===== src/rtl/fairy_sram_bridge.sv =====
`default_nettype none
// ============================================================================
// Module   : fairy_sram_bridge
// Purpose  : Request/response bridge between a pipeline stage (fetch or mem)
//            and a single SRAM port. Holds each request until the SRAM acks
//            it. Tracks outstanding reads and buffers in-order read data.
//            On a pipeline flush it cancels or drops in-flight reads.
// Revision : 1.0 - initial release
// ----------------------------------------------------------------------------
// Ports
//   aclk, areset_n    clock (rising edge), asynchronous active-low reset
//   flush_i           cancel all younger traffic
//   req_*             request channel (valid/ready, wr, be, addr, wdata)
//   rsp_*             read response channel (valid/ready, rdata)
//   sram_cen_o        active-low byte enables, all ones = idle
//   sram_wr_o         write strobe
//   sram_addr_o       address
//   sram_wdata_o      write data
//   sram_ack_i        SRAM accepted the presented request
//   sram_rrdy_i       read data valid on sram_rdata_i, returned in order
//   sram_rdata_i      read data
//   pending_o         reads accepted but not yet popped or dropped
//   protocol_err_o    sticky flag: read data returned with no read outstanding
// ============================================================================
module fairy_sram_bridge #(
   parameter int ADDR_W = 32,
   parameter int DATA_W = 32,
   parameter int DEPTH  = 2
) (
   input  logic                           aclk,
   input  logic                           areset_n,
   input  logic                           flush_i,
   input  logic                           req_valid_i,
   output logic                           req_ready_o,
   input  logic                           req_wr_i,
   input  logic [DATA_W/8-1:0]            req_be_i,
   input  logic [ADDR_W-1:0]              req_addr_i,
   input  logic [DATA_W-1:0]              req_wdata_i,
   output logic                           rsp_valid_o,
   input  logic                           rsp_ready_i,
   output logic [DATA_W-1:0]              rsp_rdata_o,
   output logic [DATA_W/8-1:0]            sram_cen_o,
   output logic                           sram_wr_o,
   output logic [ADDR_W-1:0]              sram_addr_o,
   output logic [DATA_W-1:0]              sram_wdata_o,
   input  logic                           sram_ack_i,
   input  logic                           sram_rrdy_i,
   input  logic [DATA_W-1:0]              sram_rdata_i,
   output logic [$clog2(DEPTH+1)-1:0]     pending_o,
   output logic                           protocol_err_o
);

   localparam int BE_W  = DATA_W / 8;
   localparam int CNT_W = $clog2(DEPTH + 1);
   localparam int PTR_W = (DEPTH > 1) ? $clog2(DEPTH) : 1;

   localparam logic [CNT_W-1:0] c_depth    = CNT_W'(DEPTH);
   localparam logic [PTR_W-1:0] c_last_ptr = PTR_W'(DEPTH - 1);

   typedef enum logic [0:0] {
      ST_IDLE = 1'b0,
      ST_HOLD = 1'b1
   } state_t;

   // ------------------------------------------------------------------------
   // Declarations
   // ------------------------------------------------------------------------
   state_t                r_state;
   state_t                w_state_nxt;
   logic                  w_load;

   logic                  r_hold_wr;
   logic [BE_W-1:0]       r_hold_be;
   logic [ADDR_W-1:0]     r_hold_addr;
   logic [DATA_W-1:0]     r_hold_wdata;

   logic [CNT_W-1:0]      r_pending;
   logic [CNT_W-1:0]      r_inflight;
   logic [CNT_W-1:0]      r_drop;
   logic [CNT_W-1:0]      w_pending_nxt;
   logic [CNT_W-1:0]      w_inflight_nxt;
   logic [CNT_W-1:0]      w_drop_nxt;

   logic [DATA_W-1:0]     r_mem [DEPTH];
   logic [PTR_W-1:0]      r_rd_ptr;
   logic [PTR_W-1:0]      r_wr_ptr;
   logic [CNT_W-1:0]      r_count;

   logic                  r_proto_err;

   logic                  w_holding;
   logic                  w_ack;
   logic                  w_ack_rd;
   logic                  w_req_ready;
   logic                  w_accept;
   logic                  w_accept_rd;
   logic                  w_rrdy_drop;
   logic                  w_rrdy_live;
   logic                  w_rrdy_err;
   logic                  w_rsp_valid;
   logic                  w_pop;
   logic                  w_push;

   // ------------------------------------------------------------------------
   // Handshake decode
   // ------------------------------------------------------------------------
   assign w_holding   = (r_state == ST_HOLD);
   assign w_ack       = w_holding & sram_ack_i;
   assign w_ack_rd    = w_ack & ~r_hold_wr;

   // A read needs a credit; writes never produce a response so they do not.
   // Credits freed by a same-cycle pop are only visible next cycle.
   assign w_req_ready = (~w_holding | sram_ack_i) & ~flush_i &
                        (req_wr_i | (r_pending < c_depth));
   assign w_accept    = req_valid_i & w_req_ready;
   assign w_accept_rd = w_accept & ~req_wr_i;

   // Returns arrive in order. Reads dropped by an earlier flush are older
   // than anything still in flight, so they are consumed first.
   assign w_rrdy_drop = sram_rrdy_i & (r_drop != '0);
   assign w_rrdy_live = sram_rrdy_i & (r_drop == '0) & (r_inflight != '0);
   assign w_rrdy_err  = sram_rrdy_i & (r_drop == '0) & (r_inflight == '0);

   assign w_rsp_valid = (r_count != '0);
   assign w_pop       = w_rsp_valid & rsp_ready_i;
   assign w_push      = w_rrdy_live & ~flush_i;

   // ------------------------------------------------------------------------
   // Hold register FSM
   // ------------------------------------------------------------------------
   always_ff @(posedge aclk or negedge areset_n) begin
      if (!areset_n) begin
         r_state <= ST_IDLE;
      end else begin
         r_state <= w_state_nxt;
      end
   end

   always_comb begin
      w_state_nxt = r_state;
      w_load      = 1'b0;
      if (flush_i) begin
         // Unacked request is cancelled; an acked one has already issued.
         w_state_nxt = ST_IDLE;
      end else if (w_accept) begin
         w_state_nxt = ST_HOLD;
         w_load      = 1'b1;
      end else if (w_ack) begin
         w_state_nxt = ST_IDLE;
      end
   end

   always_ff @(posedge aclk or negedge areset_n) begin
      if (!areset_n) begin
         r_hold_wr    <= 1'b0;
         r_hold_be    <= '0;
         r_hold_addr  <= '0;
         r_hold_wdata <= '0;
      end else if (w_load) begin
         r_hold_wr    <= req_wr_i;
         r_hold_be    <= req_be_i;
         r_hold_addr  <= req_addr_i;
         r_hold_wdata <= req_wdata_i;
      end
   end

   // ------------------------------------------------------------------------
   // Read accounting: pending (credits), inflight (acked, awaiting data),
   // drop (acked before a flush, data to be discarded)
   // ------------------------------------------------------------------------
   always_comb begin
      w_pending_nxt  = r_pending;
      w_inflight_nxt = r_inflight;
      w_drop_nxt     = r_drop;
      if (flush_i) begin
         // Everything already issued to the SRAM becomes droppable. Buffered
         // data and the cancelled held read vanish, so the pending count
         // collapses to what is still owed by the SRAM.
         w_drop_nxt     = r_drop + r_inflight + CNT_W'(w_ack_rd)
                          - CNT_W'(w_rrdy_drop | w_rrdy_live);
         w_inflight_nxt = '0;
         w_pending_nxt  = w_drop_nxt;
      end else begin
         w_drop_nxt     = r_drop - CNT_W'(w_rrdy_drop);
         w_inflight_nxt = r_inflight + CNT_W'(w_ack_rd) - CNT_W'(w_rrdy_live);
         w_pending_nxt  = r_pending + CNT_W'(w_accept_rd)
                          - CNT_W'(w_pop) - CNT_W'(w_rrdy_drop);
      end
   end

   always_ff @(posedge aclk or negedge areset_n) begin
      if (!areset_n) begin
         r_pending   <= '0;
         r_inflight  <= '0;
         r_drop      <= '0;
         r_proto_err <= 1'b0;
      end else begin
         r_pending  <= w_pending_nxt;
         r_inflight <= w_inflight_nxt;
         r_drop     <= w_drop_nxt;
         if (w_rrdy_err) begin
            r_proto_err <= 1'b1;
         end
      end
   end

   // ------------------------------------------------------------------------
   // Response FIFO. The credit scheme guarantees it never overflows, so a
   // push while full only happens together with a pop.
   // ------------------------------------------------------------------------
   always_ff @(posedge aclk or negedge areset_n) begin
      if (!areset_n) begin
         r_rd_ptr <= '0;
         r_wr_ptr <= '0;
         r_count  <= '0;
      end else if (flush_i) begin
         r_rd_ptr <= '0;
         r_wr_ptr <= '0;
         r_count  <= '0;
      end else begin
         if (w_push) begin
            r_wr_ptr <= (r_wr_ptr == c_last_ptr) ? '0 : r_wr_ptr + 1'b1;
         end
         if (w_pop) begin
            r_rd_ptr <= (r_rd_ptr == c_last_ptr) ? '0 : r_rd_ptr + 1'b1;
         end
         r_count <= r_count + CNT_W'(w_push) - CNT_W'(w_pop);
      end
   end

   // Storage needs no reset: the data output is gated by the valid flag.
   always_ff @(posedge aclk) begin
      if (w_push) begin
         r_mem[r_wr_ptr] <= sram_rdata_i;
      end
   end

   // ------------------------------------------------------------------------
   // Outputs
   // ------------------------------------------------------------------------
   assign req_ready_o    = w_req_ready;
   assign rsp_valid_o    = w_rsp_valid;
   assign rsp_rdata_o    = w_rsp_valid ? r_mem[r_rd_ptr] : '0;
   assign sram_cen_o     = w_holding ? ~r_hold_be : '1;
   assign sram_wr_o      = w_holding & r_hold_wr;
   assign sram_addr_o    = r_hold_addr;
   assign sram_wdata_o   = r_hold_wdata;
   assign pending_o      = r_pending;
   assign protocol_err_o = r_proto_err;

endmodule
`default_nettype wire


===== config.mk =====
export PLATFORM = ihp-sg13g2
export DESIGN_NAME = fairy_sram_bridge
export DESIGN_NICKNAME = d
export VERILOG_FILES = /design/src/rtl/fairy_sram_bridge.sv
export SDC_FILE = /design/constraint.sdc
export NUM_CORES = 1
export LEC_CHECK = 0
export BUFFER_PORTS_ARGS = -buffer_cell sg13g2_buf_2
export CAP_MARGIN = 10
export CORE_ASPECT_RATIO = 0.75
export CORE_UTILIZATION = 45
export DETAILED_ROUTE_END_ITERATION = 10
export PLACE_DENSITY = 0.72
export SLEW_MARGIN = 20
export SYNTH_ARGS = -nofsm -noshare
export SYNTH_HDL_FRONTEND = slang
export SYNTH_SLANG_ARGS = --single-unit

===== constraint.sdc =====
create_clock -name aclk -period 2.05 [get_ports aclk]
set_input_delay 0.1025 -clock aclk [delete_from_list [all_inputs] [get_ports aclk]]
set_output_delay 0.1025 -clock aclk [all_outputs]
set_load 0.1 [all_outputs]

==> flow_summary.yaml <==
run_status:
  status: "finished with violations"
  violations: "max-fanout violations"
timing:
  finClkSkew_ns: 0.0114
  final.setup.tns_ns: 0
  final-setup-viol-count: 0
  fmax_mhz: 595
  period_minus_slack_ns: 1.68
  drv_fanout: 1
  finalHoldViolCount: 0
  period_share_pct: 82.0
  max-slew-margin-rel_pct: 82.7
  rsz0062_at_grt: "no"
  drv_slew: 0
  worst_pin_slew_ns: 0.433
die:
  die_h_um: 176
  io_pins: 214
  start_util_pct: 46.8
  die_x_um: 223
  rows: 36
  core_area_um2: 25500
  n_tap_cell: 0
  die_area_um2: 39300
setup_path:
  r2r_end: "sram_wdata_o[6]"
  cpLargestDelayFamily: "buffers and inverters"
  worstSetupPathType: "reg -> out"
  worst-path-buf-inv: 3
  start_kind: "register"
  r2r_slack_ns: 0.57
  cp.required_ns: 1.95
  cp_cell_sequence: "nor2_1, buf_8, buf_1, a21oi_1, buf_2"
  reg2reg_from: "r_state"
  cpPeakStageDelay_ns: 0.36
  r2r.worst_path.cells: 6
  timing.critical_path.arrival_ns: 1.58
  slowest_stage: "nor2_1"
  cp_max_fo: 8
  critPathCaptureType: "output pin"
synth:
  yosysWarningCount: 1
  synthCells: 510
  ys.flop_type: "dfrbpq_1"
  seq_area_frac_synth_pct: 59.4
  syn_area_per_cell_um2: 23.5
  synthTopCellsByArea: "dfrbpq_1 (59%), mux2_1 (21%), nand2b_1 (3.0%), a21oi_1 (2.7%), nand2_1 (2.3%)"
  ys_seq_elements: 145
  syn_area_um2: 12000
  yosys.cell_types.count: 31
  synthDominantCellAreaShare_pct: 59.4
  synth_top_cell_by_area: "dfrbpq_1"
clock_tree:
  clk_latency_ns: 0.38
  cts_tree: "done"
  clk_pin_slew_ns: 0.03
  cts-root-buf: "buf_8"
  post-cts-setup-buffer-count: 0
  cts_hold_buf: 102
  h-tree-depth: 5
  post_cts_resize_count: 0
  cts_buffer_depth: 3
  cts_buffers: 49
  clock_sinks: 145
pwr:
  finalPower_uw: 12500
  internal-power_uw: 8460
  p_sw_share_pct: 32.1
  seq_power_share_pct: 42.9
  p_switching_uw: 4000
  p_clk_share_pct: 27.2
  pwr-share-comb_pct: 30.0
  power_density_nw_per_um2: 716
  leakagePower_uw: 0.682
  peakVddDrop_mv: 8.64
global_routing:
  grt_use_total_pct: 10.5
  grt_pass1_wl_um: 46300
  grt_pass1_vias: 5861
  antenna_found_initial: 0
  overflow: 0
  grt_max_degree: 17
final_layout:
  final_util_pct: 68.2
  antennaDiodeCount: 0
  areaGrowthSynthToFinish_pct: 45.6
  layout_common_cells: "buf_2 (216), dfrbpq_1 (145), mux2_1 (138)"
  fillers: 1079
  layout-drive-gt1-share_pct: 27.8
  mostFrequentLayoutCell: "buf_2"
  nNetsFinal: 1067
detailed_routing:
  vias_per_cell: 5.55
  top_layer: "Metal5"
  metal4WireLength_um: 1160
  dr.pass1.iters: 4
  vias: 5393
  wl_um: 31100
  drcViolationCount: 0
  wl_per_cell_um: 32.0
  antenna_left: 0
  route.layer.metal2.wl_um: 16200
  drt_iter0_drc: 316
  wl_metal3_um: 13700
worst_hold_path:
  hp-start: "rsp_ready_i"
  hold_path.class: "in -> reg"
  holdPathEnd: "r_count[1]"
  hold-path-cell-count: 5
placement:
  portBuffers: 213
  dp_hpwl_um: 20800
  gp_congestion: 0.607
run:
  drv_cap: 0
-- sequential cells by signal, summed over array words and instances (netlist names) --
name and cells:
sram_addr_o 32, r_wr_ptr 1, r_mem 64, r_inflight 2, r_hold_wr 1, r_state 1
r_rd_ptr 1, protocol_err_o 1, pending_o 2, r_count 2, sram_wdata_o 32, r_hold_be 4
r_drop 2
-- worst max path at each step --
stage            startpoint  cells after the start               to
6_report         r_count[0]                      5  rsp_rdata_o[23]
5_1_grt          r_count[0]                      5  rsp_rdata_o[23]
3_5_place_dp        r_state                      6  sram_wdata_o[6]
3_3_place_gp      r_drop[0]                      5      r_mem[1][8]
2_1_floorplan  pending_o[1]                      7   sram_addr_o[0]
4_1_cts          r_count[0]                      5  rsp_rdata_o[23]
-- cell type report --
class	count	area, µm²	share of cell area, %
flip-flops and latches	145	7100	40.8
multi-input cells	318	4190	24.0
repair buffers	372	4030	23.2
clock buffers	49	1500	8.63
tie cells	64	464	2.67
clock inverters	15	81.6	0.469
inverters	9	49.0	0.281
-- power groups by stage --
stage	combinational (µW)	clock [µW]	sequential (µW)
global route	3880	3550	5410
detailed placement	3550	0	5340
floorplan	1540	0	6540
CTS	3700	3390	5320
global placement	3500	0	5310
finish	3740	3390	5340
-- synthesized netlist by cell type, types with 3 or more instances --
cell type and instances:
nor2_1 11, buf_16 6, inv_1 9, a21oi_1 36, buf_4 11, dfrbpq_1 145, nand2b_1 39, buf_2 5
nand3b_1 5, nor4_1 3, and2_1 5, buf_1 13, xor2_1 3, or2_1 5, nand2_1 38, mux2_1 138
xnor2_1 10, o21ai_1 9
-- tightest hold or removal path: stages --
cell     delay, ns
buf_2         0.06
inv_1         0.05
and2_1        0.08
o21ai_1       0.09
nor3_1        0.04
-- per-layer routing --
metal,global-route usage [%],vias to the layer above
Metal2,26.0,2541
Metal4,0.804,2
Metal5,0.0784,-
Metal1,-,2711
Metal3,16.5,139
-- per-stage QoR --
stage          setup slack [ns]  hold slack, ns  cell area [µm²]  std cells
2_1_floorplan             0.278           0.200            12400        573
3_3_place_gp              0.697           0.292            14200        806
3_5_place_dp              0.626           0.292            14200        806
4_1_cts                   0.336          0.0590            17400        972
5_1_grt                   0.222          0.0864            17400        972
6_report                  0.370          0.0817            17400        972
-- cells by family after synthesis --
logic type / share of synthesized area [%]
and+or+nand+nor: 8.66
buffers and inverters: 5.58
other: 0.0607
muxes: 20.9
xor gates and xnor gates: 1.58
AOI/OAI and AO/OA: 3.82
DFF: 59.4
(Power assumes the default switching activity.)
